File: src/rtl/mem_arbiter_if.sv
`default_nettype none
// ============================================================================
//  Module      : mem_arbiter_if
//  Description : Bundle of the iCache, dCache and main-memory signals that
//                meet at the memory arbiter.
//                  iCache : ic_req, ic_addr -> ic_rdy, ic_data
//                  dCache : dc_req, dc_addr, dc_wb, dc_wb_addr, dc_wb_data
//                           -> dc_rdy, dc_data
//                  Memory : mem_req, mem_we, mem_addr, mem_wdata
//                           <- mem_rdata, mem_rdy
//                The slave modport is the arbiter's view. The master modport
//                is the view of the environment, which holds both caches and
//                the memory.
//  Revision    : 1.0 - initial release
// ============================================================================
interface mem_arbiter_if #(
    parameter int ADDR_W = 32,
    parameter int LINE_W = 128
);
    // iCache fill path
    logic              ic_req;
    logic [ADDR_W-1:0] ic_addr;
    logic              ic_rdy;
    logic [LINE_W-1:0] ic_data;
    // dCache fill / write-back path
    logic              dc_req;
    logic [ADDR_W-1:0] dc_addr;
    logic              dc_wb;
    logic [ADDR_W-1:0] dc_wb_addr;
    logic [LINE_W-1:0] dc_wb_data;
    logic              dc_rdy;
    logic [LINE_W-1:0] dc_data;
    // main-memory port
    logic              mem_req;
    logic              mem_we;
    logic [ADDR_W-1:0] mem_addr;
    logic [LINE_W-1:0] mem_wdata;
    logic [LINE_W-1:0] mem_rdata;
    logic              mem_rdy;

    modport slave (
        input  ic_req, ic_addr,
        input  dc_req, dc_addr, dc_wb, dc_wb_addr, dc_wb_data,
        input  mem_rdata, mem_rdy,
        output ic_rdy, ic_data, dc_rdy, dc_data,
        output mem_req, mem_we, mem_addr, mem_wdata
    );

    modport master (
        output ic_req, ic_addr,
        output dc_req, dc_addr, dc_wb, dc_wb_addr, dc_wb_data,
        output mem_rdata, mem_rdy,
        input  ic_rdy, ic_data, dc_rdy, dc_data,
        input  mem_req, mem_we, mem_addr, mem_wdata
    );
endinterface
`default_nettype wire

File: src/rtl/mem_arbiter.sv
`default_nettype none
// ============================================================================
//  Module      : mem_arbiter
//  Description : Shares the single main-memory port between the iCache fill
//                path and the dCache fill/write-back path. One request is
//                granted at a time. A dirty dCache line is written back
//                before the fill read. The line is returned with a
//                one-cycle rdy pulse.
//  Ports       : clk     - clock, all logic on posedge
//                reset   - synchronous, active-high
//                bus     - mem_arbiter_if.slave (cache and memory signals)
//                busy    - arbiter not idle
//                mem_err - sticky watchdog error
//  Options     : MEM_ARB_TIMEOUT_EN - when defined, a watchdog of TIMEOUT
//                cycles is built. The watchdog aborts a memory access that
//                never completes. When not defined, mem_err is constant 0 and
//                the arbiter waits for mem_rdy indefinitely.
//  Revision    : 1.0 - initial release
// ============================================================================
module mem_arbiter #(
    parameter int ADDR_W  = 32,
    parameter int LINE_W  = 128,
    parameter int TIMEOUT = 64
) (
    input  wire logic        clk,
    input  wire logic        reset,
    mem_arbiter_if.slave     bus,
    output logic             busy,
    output logic             mem_err
);

    localparam logic [2:0] S_IDLE = 3'd0;
    localparam logic [2:0] S_I_RD = 3'd1;
    localparam logic [2:0] S_D_WB = 3'd2;
    localparam logic [2:0] S_D_RD = 3'd3;
    localparam logic [2:0] S_RESP = 3'd4;

    logic [2:0]        r_state,     w_state_nxt;
    logic              r_last_d,    w_last_d_nxt;   // 1 = last grant went to dCache
    logic              r_mem_req,   w_mem_req_nxt;
    logic              r_mem_we,    w_mem_we_nxt;
    logic [ADDR_W-1:0] r_mem_addr,  w_mem_addr_nxt;
    logic [LINE_W-1:0] r_mem_wdata, w_mem_wdata_nxt;
    logic              r_ic_rdy,    w_ic_rdy_nxt;
    logic              r_dc_rdy,    w_dc_rdy_nxt;
    logic [LINE_W-1:0] r_ic_data,   w_ic_data_nxt;
    logic [LINE_W-1:0] r_dc_data,   w_dc_data_nxt;
    logic              r_busy,      w_busy_nxt;
    logic              r_mem_err,   w_mem_err_nxt;
    logic              w_timeout;

    // State and all outputs are registered together. Each output is computed
    // from the next state, so it changes on the same edge as the state.
    always_ff @(posedge clk) begin
        if (reset) begin
            r_state     <= S_IDLE;
            r_last_d    <= 1'b0;
            r_mem_req   <= 1'b0;
            r_mem_we    <= 1'b0;
            r_mem_addr  <= '0;
            r_mem_wdata <= '0;
            r_ic_rdy    <= 1'b0;
            r_dc_rdy    <= 1'b0;
            r_ic_data   <= '0;
            r_dc_data   <= '0;
            r_busy      <= 1'b0;
            r_mem_err   <= 1'b0;
        end else begin
            r_state     <= w_state_nxt;
            r_last_d    <= w_last_d_nxt;
            r_mem_req   <= w_mem_req_nxt;
            r_mem_we    <= w_mem_we_nxt;
            r_mem_addr  <= w_mem_addr_nxt;
            r_mem_wdata <= w_mem_wdata_nxt;
            r_ic_rdy    <= w_ic_rdy_nxt;
            r_dc_rdy    <= w_dc_rdy_nxt;
            r_ic_data   <= w_ic_data_nxt;
            r_dc_data   <= w_dc_data_nxt;
            r_busy      <= w_busy_nxt;
            r_mem_err   <= w_mem_err_nxt;
        end
    end

    always_comb begin
        w_state_nxt   = r_state;
        w_last_d_nxt  = r_last_d;
        w_ic_rdy_nxt  = 1'b0;
        w_dc_rdy_nxt  = 1'b0;
        w_ic_data_nxt = r_ic_data;
        w_dc_data_nxt = r_dc_data;
        w_mem_err_nxt = r_mem_err;

        case (r_state)
            S_IDLE: begin
                // On a conflict, grant the side that was not granted last.
                if (bus.dc_req && (!bus.ic_req || !r_last_d)) begin
                    w_last_d_nxt = 1'b1;
                    w_state_nxt  = bus.dc_wb ? S_D_WB : S_D_RD;
                end else if (bus.ic_req) begin
                    w_last_d_nxt = 1'b0;
                    w_state_nxt  = S_I_RD;
                end
            end
            S_I_RD: begin
                if (bus.mem_rdy) begin
                    w_ic_data_nxt = bus.mem_rdata;
                    w_ic_rdy_nxt  = 1'b1;
                    w_state_nxt   = S_RESP;
                end else if (w_timeout) begin
                    w_ic_data_nxt = '0;
                    w_ic_rdy_nxt  = 1'b1;
                    w_mem_err_nxt = 1'b1;
                    w_state_nxt   = S_RESP;
                end
            end
            S_D_WB: begin
                if (bus.mem_rdy) begin
                    w_state_nxt = S_D_RD;
                end else if (w_timeout) begin
                    // An aborted write-back also abandons the fill read.
                    w_dc_data_nxt = '0;
                    w_dc_rdy_nxt  = 1'b1;
                    w_mem_err_nxt = 1'b1;
                    w_state_nxt   = S_RESP;
                end
            end
            S_D_RD: begin
                if (bus.mem_rdy) begin
                    w_dc_data_nxt = bus.mem_rdata;
                    w_dc_rdy_nxt  = 1'b1;
                    w_state_nxt   = S_RESP;
                end else if (w_timeout) begin
                    w_dc_data_nxt = '0;
                    w_dc_rdy_nxt  = 1'b1;
                    w_mem_err_nxt = 1'b1;
                    w_state_nxt   = S_RESP;
                end
            end
            S_RESP:  w_state_nxt = S_IDLE;   // requests are not looked at here
            default: w_state_nxt = S_IDLE;
        endcase

        // Memory-side outputs follow the state being entered.
        w_mem_req_nxt   = (w_state_nxt == S_I_RD) || (w_state_nxt == S_D_WB) ||
                          (w_state_nxt == S_D_RD);
        w_mem_we_nxt    = (w_state_nxt == S_D_WB);
        w_mem_wdata_nxt = (w_state_nxt == S_D_WB) ? bus.dc_wb_data : '0;
        case (w_state_nxt)
            S_I_RD:  w_mem_addr_nxt = bus.ic_addr;
            S_D_WB:  w_mem_addr_nxt = bus.dc_wb_addr;
            S_D_RD:  w_mem_addr_nxt = bus.dc_addr;
            default: w_mem_addr_nxt = '0;
        endcase
        w_busy_nxt = (w_state_nxt != S_IDLE);
    end

`ifdef MEM_ARB_TIMEOUT_EN
    // The watchdog counts the cycles spent in the current memory state. It
    // restarts on every state change, so D_WB and D_RD each get their own
    // full budget.
    localparam int c_WD_W = (TIMEOUT > 1) ? $clog2(TIMEOUT) : 1;
    logic [c_WD_W-1:0] r_wd;

    assign w_timeout = (r_wd == c_WD_W'(TIMEOUT - 1));

    always_ff @(posedge clk) begin
        if (reset) begin
            r_wd <= '0;
        end else if (w_state_nxt != r_state) begin
            r_wd <= '0;
        end else if (r_mem_req) begin
            r_wd <= r_wd + 1'b1;
        end
    end
`else
    assign w_timeout = 1'b0;
`endif

    assign bus.mem_req   = r_mem_req;
    assign bus.mem_we    = r_mem_we;
    assign bus.mem_addr  = r_mem_addr;
    assign bus.mem_wdata = r_mem_wdata;
    assign bus.ic_rdy    = r_ic_rdy;
    assign bus.dc_rdy    = r_dc_rdy;
    assign bus.ic_data   = r_ic_data;
    assign bus.dc_data   = r_dc_data;
    assign busy          = r_busy;
    assign mem_err       = r_mem_err;   // stays 0 when no watchdog is built

endmodule
`default_nettype wire

File: src/flat_wrapper.sv
// flat-port wrapper written by rule: the top's interface ports become plain ports
module mem_arbiter_flat 
#(
    parameter int ADDR_W  = 32,
    parameter int LINE_W  = 128,
    parameter int TIMEOUT = 64
)
  (clk, reset, busy, mem_err, bus_ic_req, bus_ic_addr, bus_dc_req, bus_dc_addr, bus_dc_wb, bus_dc_wb_addr, bus_dc_wb_data, bus_mem_rdata, bus_mem_rdy, bus_ic_rdy, bus_ic_data, bus_dc_rdy, bus_dc_data, bus_mem_req, bus_mem_we, bus_mem_addr, bus_mem_wdata);
  mem_arbiter_if #(.ADDR_W(ADDR_W), .LINE_W(LINE_W)) bus_i ();
  input  wire logic clk;
  input  wire logic reset;
  output logic busy;
  output logic mem_err;
  input wire logic [$bits(bus_i.ic_req)-1:0] bus_ic_req;
  input wire logic [$bits(bus_i.ic_addr)-1:0] bus_ic_addr;
  input wire logic [$bits(bus_i.dc_req)-1:0] bus_dc_req;
  input wire logic [$bits(bus_i.dc_addr)-1:0] bus_dc_addr;
  input wire logic [$bits(bus_i.dc_wb)-1:0] bus_dc_wb;
  input wire logic [$bits(bus_i.dc_wb_addr)-1:0] bus_dc_wb_addr;
  input wire logic [$bits(bus_i.dc_wb_data)-1:0] bus_dc_wb_data;
  input wire logic [$bits(bus_i.mem_rdata)-1:0] bus_mem_rdata;
  input wire logic [$bits(bus_i.mem_rdy)-1:0] bus_mem_rdy;
  output wire logic [$bits(bus_i.ic_rdy)-1:0] bus_ic_rdy;
  output wire logic [$bits(bus_i.ic_data)-1:0] bus_ic_data;
  output wire logic [$bits(bus_i.dc_rdy)-1:0] bus_dc_rdy;
  output wire logic [$bits(bus_i.dc_data)-1:0] bus_dc_data;
  output wire logic [$bits(bus_i.mem_req)-1:0] bus_mem_req;
  output wire logic [$bits(bus_i.mem_we)-1:0] bus_mem_we;
  output wire logic [$bits(bus_i.mem_addr)-1:0] bus_mem_addr;
  output wire logic [$bits(bus_i.mem_wdata)-1:0] bus_mem_wdata;
  assign bus_i.ic_req = bus_ic_req;
  assign bus_i.ic_addr = bus_ic_addr;
  assign bus_i.dc_req = bus_dc_req;
  assign bus_i.dc_addr = bus_dc_addr;
  assign bus_i.dc_wb = bus_dc_wb;
  assign bus_i.dc_wb_addr = bus_dc_wb_addr;
  assign bus_i.dc_wb_data = bus_dc_wb_data;
  assign bus_i.mem_rdata = bus_mem_rdata;
  assign bus_i.mem_rdy = bus_mem_rdy;
  assign bus_ic_rdy = bus_i.ic_rdy;
  assign bus_ic_data = bus_i.ic_data;
  assign bus_dc_rdy = bus_i.dc_rdy;
  assign bus_dc_data = bus_i.dc_data;
  assign bus_mem_req = bus_i.mem_req;
  assign bus_mem_we = bus_i.mem_we;
  assign bus_mem_addr = bus_i.mem_addr;
  assign bus_mem_wdata = bus_i.mem_wdata;
  mem_arbiter #(.ADDR_W(ADDR_W), .LINE_W(LINE_W), .TIMEOUT(TIMEOUT)) u_core (.clk(clk), .reset(reset), .bus(bus_i), .busy(busy), .mem_err(mem_err));
endmodule
File: config.mk
export PLATFORM = ihp-sg13g2
export DESIGN_NAME = mem_arbiter_flat
export DESIGN_NICKNAME = d
export VERILOG_FILES = /design/src/rtl/mem_arbiter_if.sv /design/src/rtl/mem_arbiter.sv /design/src/flat_wrapper.sv
export SDC_FILE = /design/constraint.sdc
export NUM_CORES = 1
export LEC_CHECK = 0
export BUFFER_PORTS_ARGS = -buffer_cell sg13g2_buf_2
export CORE_ASPECT_RATIO = 1.4
export CORE_UTILIZATION = 40
export DETAILED_ROUTE_END_ITERATION = 8
export GPL_ROUTABILITY_DRIVEN = 0
export PLACE_DENSITY = 0.7
export SYNTH_ARGS = -nofsm -noshare
export SYNTH_HDL_FRONTEND = slang
export SYNTH_SLANG_ARGS = --single-unit
File: constraint.sdc
create_clock -name clk -period 2.85 [get_ports clk]
set_clock_uncertainty 0.05 [all_clocks]
set_input_delay 0.57 -clock clk [delete_from_list [all_inputs] [get_ports clk]]
set_output_delay 0.57 -clock clk [all_outputs]
set_load 0.005 [all_outputs]
==> out/qor.csv, run 1 <==
metric;value;unit
status;finished, final reports clean;
Die Y;372;microns
slowest cell on the critical path;nor3_2;
postcts setup bufs;0;
Worst setup SP type;input pin;
final wirelength;98400;microns
CP required;2.96;ns
most frequent cells after synthesis;dfrbpq_1 (425), nand2_1 (388), a21oi_1 (196);
first-pass GRT wire length;139000;microns
total chip power;15.3;mW
DP Cell Count;3069;
Starting Density;0.406;
Int Pwr;12.6;mW
PortBufs;778;
Num CTS Buffers;63;
Yosys reg bits;425;
Rows;88;
Seq/Total Area, Yosys;0.642;
worst hold path class;reg2reg;
die area;103000;sq um
H-tree Lvls;3;
synth unique cells;23;
top cells by area, synth;dfrbpq_1 (64%), nand2_1 (8.7%), a21oi_1 (5.5%);
clock root buffer;buf_16;
Mapped Cells;1791;
Compound-Gate Fraction of Synth Area;0.112;
fin cells;3136;
DRT iter0 DRCs;1029;
initial antenna violation count;0;
worst-path fanout max;8;
Clk pwr share;0.334;
Routed Metal2 length;46600;microns
R2R depth;8;
largest area contributor in the netlist;dfrbpq_1;
final net count;3492;
placed cell areas;42900;sq um
RSZ-0062 raised after global routing;no;
highest clock rate;490;MHz
Metal3 Wirelength;49600;microns
Net Switching;2.71;mW
CP most frequent cell;buf_2;
Pins Over Slew Limit;0;
Max transition margin;0.716;
clock tree sinks;425;
CP peak stage delay;0.55;ns
sw frac;0.176;
syn_area_per_cell;18.1;sq um
Hold Worst Slack;0.235;ns
# hold bufs at CTS;0;
data arrival time of the critical path;2.15;ns
# resized after CTS;0;
Setup Crit Path Kind;in2reg;
simple-gate share of the synthesized area;0.168;
crit path cell chain;buf_2 > nand2_1 > nand3_1 > a21o_1 > nor3_2 > buf_8 > buf_2 > buf_1 > and2_1;
count of endpoints failing setup in the final report;0;
Longest Clk Path Bufs;3;
global route overflow;0;
ant diodes;0;
vias in the first global route;16615;
Final Hold Viols;0;
Reg power frac;0.571;
Total Routing Usage GR;0.121;
xor and xnor fraction of the mapped netlist area;0;
CTS tree;built;
Layout area overhead;41.3;%
setup TNS;0;ns
core area;79800;sq um
ANT nets after route;0;
routed vias/inst;5.14;
FILL cells;4249;
most frequent cell after synthesis;dfrbpq_1;
Lkg Pwr;2430;nW
largest net degree at the start of global routing;9;
Pre-antenna DRT Iters;4;
num ports;780;
Comb power frac;0.095;
CP Capture Type;flip-flop;
Yosys top cell area share;0.642;
Worst-Margin Slew;0.711;ns
mean routed wirelength per cell;31.4;microns
chip width;276;microns
well-tap cell count;0;
Syn. warnings;1;
share of cells above drive strength 1;0.276;
peak supply drop;0.0133;V
Period minus WS final;2.04;ns
design area;45800;sq um
mux contribution to synthesized area;0;
worst hold path stage count;2;
clk slew on worst S/H paths;0.02;ns
Max Cap Viol;0;
Final HPWL DP;83800;microns
Main synth FF type;dfrbpq_1;
largest family of logic cells by synthesized area;simple AND/OR/NAND/NOR gates;
worst skew pair latency;0.28;ns
Remaining DRCs;0;
fin crit share;0.716;
Vias;16119;
pins over their fanout limit;0;
Metal4 wire length;2110;microns
cell area after synthesis;32400;sq um
Power Density;335;nW/um^2
## logic make-up (layout without fill, tap and decap cells)
family / Yosys count / in the layout
buffers and inverters: 341 / 1262
AO/OA/AOI/OAI: 357 / 357
flip-flops: 425 / 425
other: 2 / 426
AND/OR/NAND/NOR: 666 / 666
## through the flow
step / setup WS [ns] / utilization
after floorplan: 1.35 / -
after global placement: 0.487 / 0.537
after detailed placement: 0.472 / 0.537
after CTS: 0.792 / 0.574
after global routing: 0.675 / 0.574
final: 0.810 / 0.574
## worst max-delay path, delay by kind of cell
kind                   cells  cell delay, ns
and+or+nand+nor            4            0.85
buffers and inverters      4            0.55
AOI/OAI and AO/OA          1            0.16
## power by group through the flow
stage	Clock (mW)	Combinational (mW)	Sequential [mW]
2_1_floorplan	0	0.674	8.79
3_3_place_gp	0	1.41	8.81
3_5_place_dp	0	1.44	8.82
4_1_cts	5.16	1.45	8.76
5_1_grt	5.35	1.60	8.78
6_report	5.13	1.46	8.76
## state kept, by name, indices dropped and copies added (netlist names)
name                  flops
u_core.bus.mem_wdata    128
u_core.r_state            3
u_core.bus.mem_req        1
u_core.bus.ic_rdy         1
u_core.r_last_d           1
u_core.bus.ic_data      128
u_core.bus.dc_rdy         1
u_core.bus.mem_addr      32
u_core.bus.dc_data      128
u_core.busy               1
u_core.bus.mem_we         1
## routing by layer
metal,global-route usage,vias up,part of all wire
Metal5,0,-,0.00013
Metal4,0.00280,4,0.021
Metal3,0.215,296,0.50
Metal2,0.272,7383,0.47
Metal1,-,8436,-
## path summary, 6_finish.rpt
check | to | slack (ns) | from
setup / recovery | u_core.bus.mem_wdata[46] | 0.81 | bus_ic_req
hold / removal | u_core.bus.ic_data[48] | 0.24 | u_core.bus.ic_data[48]
setup reg to reg | u_core.bus.mem_wdata[46] | 0.84 | u_core.r_state[1]
hold reg to reg | u_core.bus.ic_data[48] | 0.24 | u_core.bus.ic_data[48]
## cells in the final DEF, fill, tap and decap left out
cell type / instances
buf_8: 3
buf_1: 205
dfrbpq_1: 425
tielo: 1
nor2_1: 4
or2_1: 33
buf_2: 790
nand3b_1: 1
nand2_1: 388
buf_4: 3
nor3_2: 2
and2_1: 131
a221oi_1: 32
and3_1: 32
a22oi_1: 128
tiehi: 425
a21o_1: 1
nor3_1: 33
a21oi_1: 196
nand3_1: 34
inv_1: 195
nand2b_1: 5
buf_16: 66
nor2b_1: 3
## cell type report
cell class / count / area (sq um) / area share
clock buffers: 66 / 2990 / 0.0653
clock inverters: 1 / 5.44 / 0.000119
inverters: 194 / 1060 / 0.0230
multi-input cells: 1023 / 9110 / 0.199
flip-flops and latches: 425 / 20800 / 0.454
tie cells: 426 / 3090 / 0.0674
repair buffers: 1001 / 8770 / 0.191
Note: power is estimated with default switching activity, not from simulation.
==> inputs of run 2 (changes only) <==
==> constraint.sdc (replaced) <==
create_clock -name clk -period 2.13 [get_ports clk]
set_clock_uncertainty 0.05 [all_clocks]
set_input_delay 0.426 -clock clk [delete_from_list [all_inputs] [get_ports clk]]
set_output_delay 0.426 -clock clk [all_outputs]
set_load 0.005 [all_outputs]
==> run 2 against run 1 <==
Net effect: first-iteration DRC count shrank 9.0%; flip-flop and latch count is the same; clock power grew 34%; sequential power grew 34%; core utilization grew 0.30 points; critical path depth is the same; routed wire length shrank 0.21%; critical path type is now reg2reg; largest power group unchanged.
==> out/qor.csv, run 2 (synthesized netlist as in run 1, its figures left out) <==
metric;value;unit;change
status;finished, final reports clean;;
r2r endpoint;u_core.bus.mem_addr[10];;
postcts setup bufs;0;;unchanged
count of endpoints failing setup in the final report;0;;unchanged
Max transition margin;0.791;;+0.0744
Hold Path End;u_core.bus.mem_wdata[7];;
RSZ-0062 raised after global routing;no;;
CP required;2.24;ns;-0.72 ns
ant diodes;0;;unchanged
chip width;276;microns;unchanged
Num CTS Buffers;63;;unchanged
# resized after CTS;0;;unchanged
DP Cell Count;3095;;+0.85%
Register Area;20800;sq um;unchanged
Worst setup SP type;flip-flop;;
commonest non-fill, non-tap cell in the layout;buf_2;;
clk slew on worst S/H paths;0.03;ns;about the same
pins over their fanout limit;0;;unchanged
Vias;16202;;+0.51%
final net count;3518;;+0.74%
peak supply drop;0.00657;V;-51%
worst hold path stage count;2;;unchanged
Power Density;446;nW/um^2;+33%
Remaining DRCs;0;;unchanged
Lkg Pwr;2400;nW;-0.87%
R2R Setup Slk;0.32;ns;-0.52 ns
clock root buffer;buf_16;;
highest clock rate;554;MHz;
ANT nets after route;0;;unchanged
vias in the first global route;16868;;+1.5%
Period minus WS final;1.81;ns;
Setup Crit Path Kind;reg2reg;;
dpl ws;0.277;ns;-0.195 ns
Max Cap Viol;0;;unchanged
fin crit share;0.848;;
H-tree Lvls;3;;unchanged
share of cells above drive strength 1;0.275;;-0.000684
Worst-Margin Slew;0.525;ns;-0.186 ns
core area;79800;sq um;unchanged
Final Hold Viols;0;;unchanged
data arrival time of the critical path;1.92;ns;-0.23 ns
clock tree sinks;425;;unchanged
mean routed wirelength per cell;31.1;microns;-1.0%
PortBufs;778;;unchanged
Final HPWL DP;83500;microns;-0.36%
setup TNS;0;ns;unchanged
fin cells;3162;;+0.83%
global route overflow;0;;unchanged
# hold bufs at CTS;0;;unchanged
die area;103000;sq um;unchanged
DRT iter0 DRCs;936;;-9.0%
initial antenna violation count;0;;unchanged
Pins Over Slew Limit;0;;unchanged
num ports;780;;unchanged
well-tap cell count;0;;unchanged
worst-path fanout max;8;;unchanged
Longest Clk Path Bufs;3;;unchanged
Pre-antenna DRT Iters;5;;+1
largest net degree at the start of global routing;9;;unchanged
Total Routing Usage GR;0.121;;-0.000407
Die Y;372;microns;unchanged
Multi-input gate area;9110;sq um;unchanged
CP Capture Type;flip-flop;;
commonest non-fill, non-tap cells in the layout;buf_2 (793), dfrbpq_1 (425), tiehi (425);;
CTS tree;built;;
R2R depth;9;;+1
routed vias/inst;5.12;;-0.31%
first-pass GRT wire length;139000;microns;+0.16%
final wirelength;98200;microns;-0.21%
Layout area overhead;42.1;%;
worst hold path class;in2reg;;
worst skew pair latency;0.28;ns;about the same
Setup WS post-layout;0.324;ns;-0.486 ns
FILL cells;4250;;+0.024%
origin of the critical flop-to-flop path;u_core.r_state[1];;
worst hold path startpoint;bus_dc_wb_data[7];;
Starting Density;0.406;;unchanged
Rows;88;;unchanged
## run 2: metrics by stage
stage / total power [mW] / instance area, sq um / hold WS [ns] / utilization
3_3_place_gp: 13.7 / 43100 / 0.224 / 0.540
5_1_grt: 21.1 / 46100 / 0.173 / 0.577
3_5_place_dp: 13.7 / 43100 / 0.231 / 0.540
2_1_floorplan: 12.7 / 35500 / 0.224 / -
6_report: 20.6 / 46100 / 0.235 / 0.577
4_1_cts: 20.6 / 46100 / 0.176 / 0.577
## run 2: worst max path at each step
stage,startpoint,end,slack (ns),cells past startpoint
floorplan,bus_ic_req,u_core.bus.mem_wdata[108],0.78,8
global placement,bus_mem_rdy,u_core.bus.ic_data[112],0.33,6
detailed placement,bus_ic_req,u_core.bus.mem_addr[28],0.28,8
CTS,u_core.r_state[1],u_core.bus.mem_addr[10],0.36,9
global route,u_core.r_state[1],u_core.bus.mem_addr[10],0.21,9
finish,u_core.r_state[1],u_core.bus.mem_addr[10],0.32,9
## run 2: metal layers
| layer | up-vias | share of wire | routed length [microns] | track usage |
|---|---|---|---|---|
| Metal2 | 7393 | 0.47 | 46500 | 0.271 |
| Metal5 | - | 0 | 0 | 0 |
| Metal1 | 8489 | - | - | - |
| Metal3 | 320 | 0.51 | 49600 | 0.215 |
| Metal4 | 0 | 0.020 | 2000 | 0.00272 |
## run 2: final cells by class
class                   instances  share of cell area
clock inverters                 1            0.000118
repair buffers               1027               0.195
tie cells                     426              0.0671
inverters                     194              0.0229
flip-flops and latches        425               0.452
clock buffers                  66              0.0650
multi-input cells            1023               0.198
## run 2: worst max-delay path, stage by stage (launching register included)
cell and delay [ns]:
dfrbpq_1 0.25, nor2b_1 0.21, buf_1 0.22, buf_1 0.17, buf_1 0.15, buf_1 0.15
a21oi_1 0.11, a221oi_1 0.22, or2_1 0.12, a21oi_1 0.05
## run 2: report_power, final
group | switching, mW | total, mW | internal (mW)
logic | 1.12 | 1.99 | 0.866
clock network | 2.36 | 6.87 | 4.50
registers | 0.155 | 11.7 | 11.6
total | 3.64 | 20.6 | 16.9
==> inputs of run 3 (changes only) <==
==> constraint.sdc (replaced) <==
create_clock -name clk -period 1.82 [get_ports clk]
set_clock_uncertainty 0.05 [all_clocks]
set_input_delay 0.364 -clock clk [delete_from_list [all_inputs] [get_ports clk]]
set_output_delay 0.364 -clock clk [all_outputs]
set_load 0.005 [all_outputs]
==> run 3 against run 2 <==
Net effect: routed wire length increased by 0.81%; critical path type unchanged; largest power group unchanged; sequential share of layout area decreased by 0.078 points; core utilization increased by 0.10 points; critical endpoint is now u_core.bus.ic_data[114].
==> out/qor.csv, run 3 (synthesized netlist as in run 1, its figures left out) <==
metric;value;unit;change
slowest cell on the critical path;dfrbpq_1;;
Worst setup SP type;flip-flop;;
worst skew pair latency;0.28;ns;about the same
commonest non-fill, non-tap cell in the layout;buf_2;;
Rows;88;;unchanged
Worst-Margin Slew;0.330;ns;-0.195 ns
Setup Crit Path Kind;reg2reg;;
chip width;276;microns;unchanged
Final HPWL DP;84300;microns;+1.0%
CTS tree;built;;
# resized after CTS;0;;unchanged
well-tap cell count;0;;unchanged
pins over their fanout limit;0;;unchanged
Power Density;522;nW/um^2;+17%
routed vias/inst;5.15;;+0.43%
Pins Over Slew Limit;0;;unchanged
num ports;780;;unchanged
fin crit share;0.878;;+0.0302
status;finished, final reports clean;;
H-tree Lvls;3;;unchanged
CP peak stage delay;0.24;ns;about the same
clock root buffer;buf_16;;
die area;103000;sq um;unchanged
Starting Density;0.406;;unchanged
fin cells;3161;;-0.032%
crit path cell chain;nand2_1 > nor3_1 > nand2b_1 > buf_4 > buf_2 > buf_1 > buf_1 > a22oi_1;;
initial antenna violation count;0;;unchanged
clock tree sinks;425;;unchanged
mean routed wirelength per cell;31.3;microns;+0.84%
final wirelength;99000;microns;+0.81%
Pre-antenna DRT Iters;6;;+1
DRT iter0 DRCs;1122;;+20%
Final Util;0.578;;+0.00100
Metal2 usage;0.276;;+0.00527
DP Cell Count;3094;;-0.032%
ANT nets after route;0;;unchanged
layer with the highest usage;Metal2;;
grt Metal4 use;0.00184;;-0.000878
placed cell areas;43200;sq um;+0.19%
PortBufs;778;;unchanged
Setup WS post-layout;0.222;ns;-0.102 ns
GR Layer Usage Metal3;0.215;;-0.000329
worst hold path class;in2reg;;
largest net degree at the start of global routing;9;;unchanged
CP most frequent cell;buf_1;;
Max Cap Viol;0;;unchanged
Num CTS Buffers;63;;unchanged
RSZ-0062 raised after global routing;no;;
worst-path fanout max;8;;unchanged
Hold Worst Slack;0.177;ns;-0.0585 ns
Max transition margin;0.868;;+0.0776
data arrival time of the critical path;1.70;ns;-0.22 ns
vias in the first global route;16642;;-1.3%
highest clock rate;626;MHz;+13%
Multi-input gate area;9110;sq um;unchanged
design area;46200;sq um;+0.17%
Worst Path Buf+Inv;4;;unchanged
commonest non-fill, non-tap cells in the layout;buf_2 (805), dfrbpq_1 (425), tiehi (425);;
FILL cells;4299;;+1.2%
dpl ws;0.0716;ns;-0.205 ns
share of cells above drive strength 1;0.281;;+0.00610
CP required;1.92;ns;-0.32 ns
Longest Clk Path Bufs;3;;unchanged
first-pass GRT wire length;139000;microns;+0.23%
clk slew on worst S/H paths;0.03;ns;about the same
CP Capture Type;flip-flop;;
Total Routing Usage GR;0.122;;+0.000878
ant diodes;0;;unchanged
count of endpoints failing setup in the final report;0;;unchanged
setup TNS;0;ns;unchanged
global route overflow;0;;unchanged
peak supply drop;0.0244;V;+270%
Register Area;20800;sq um;unchanged
Die Y;372;microns;unchanged
total chip power;24.1;mW;+17%
family with the most delay on the worst path;simple AND/OR/NAND/NOR gates;;
Lkg Pwr;2390;nW;-0.41%
Layout area overhead;42.3;%;
postcts setup bufs;0;;unchanged
Remaining DRCs;0;;unchanged
core area;79800;sq um;unchanged
final net count;3517;;-0.028%
Vias;16267;;+0.40%
# hold bufs at CTS;0;;unchanged
Final Hold Viols;0;;unchanged
Period minus WS final;1.60;ns;-0.208 ns
[run 3: changes by cell type in the layout (fill, tap and decap cells not counted)]
cell    delta
buf_4      +3
buf_2     +12
buf_1     -20
buf_16     -1
buf_8      +5
[run 3: layout make-up]
type,count,area share
Clock buffer,66,0.0648
Clock inverter,1,0.000118
Inverter,194,0.0229
Multi-Input combinational cell,1023,0.197
Sequential cell,425,0.451
Tie cell,426,0.0670
Timing Repair Buffer,1026,0.197
[run 3: worst reg2reg max path: stages (launching register included)]
cell and delay [ns]:
dfrbpq_1 0.24, nand2_1 0.17, nor3_1 0.23, nand2b_1 0.19
buf_4 0.16, buf_2 0.10, buf_1 0.14, buf_1 0.10
a22oi_1 0.07
[run 3: path summary, 6_finish.rpt]
kind | start | endpoint | slack, ns | depth (start not counted)
worst max-delay path | u_core.r_state[0] | u_core.bus.ic_data[114] | 0.22 | 8
worst min-delay path | bus_dc_wb_data[101] | u_core.bus.mem_wdata[101] | 0.18 | 2
worst max register to register | u_core.r_state[0] | u_core.bus.ic_data[114] | 0.22 | 8
worst min register to register | u_core.bus.ic_data[52] | u_core.bus.ic_data[52] | 0.23 | 2
[run 3: layer usage]
| metal | share of wire | routed length [microns] |
|---|---|---|
| Metal2 | 0.47 | 46800 |
| Metal3 | 0.50 | 49600 |
| Metal4 | 0.026 | 2550 |
| Metal5 | 0.00046 | 46 |
[run 3: where the power goes]
part	total, mW	internal [mW]	switching (mW)
combinational	2.33	1.03	1.30
sequential	13.7	13.5	0.190
clock	8.04	5.27	2.77
total	24.1	19.8	4.26
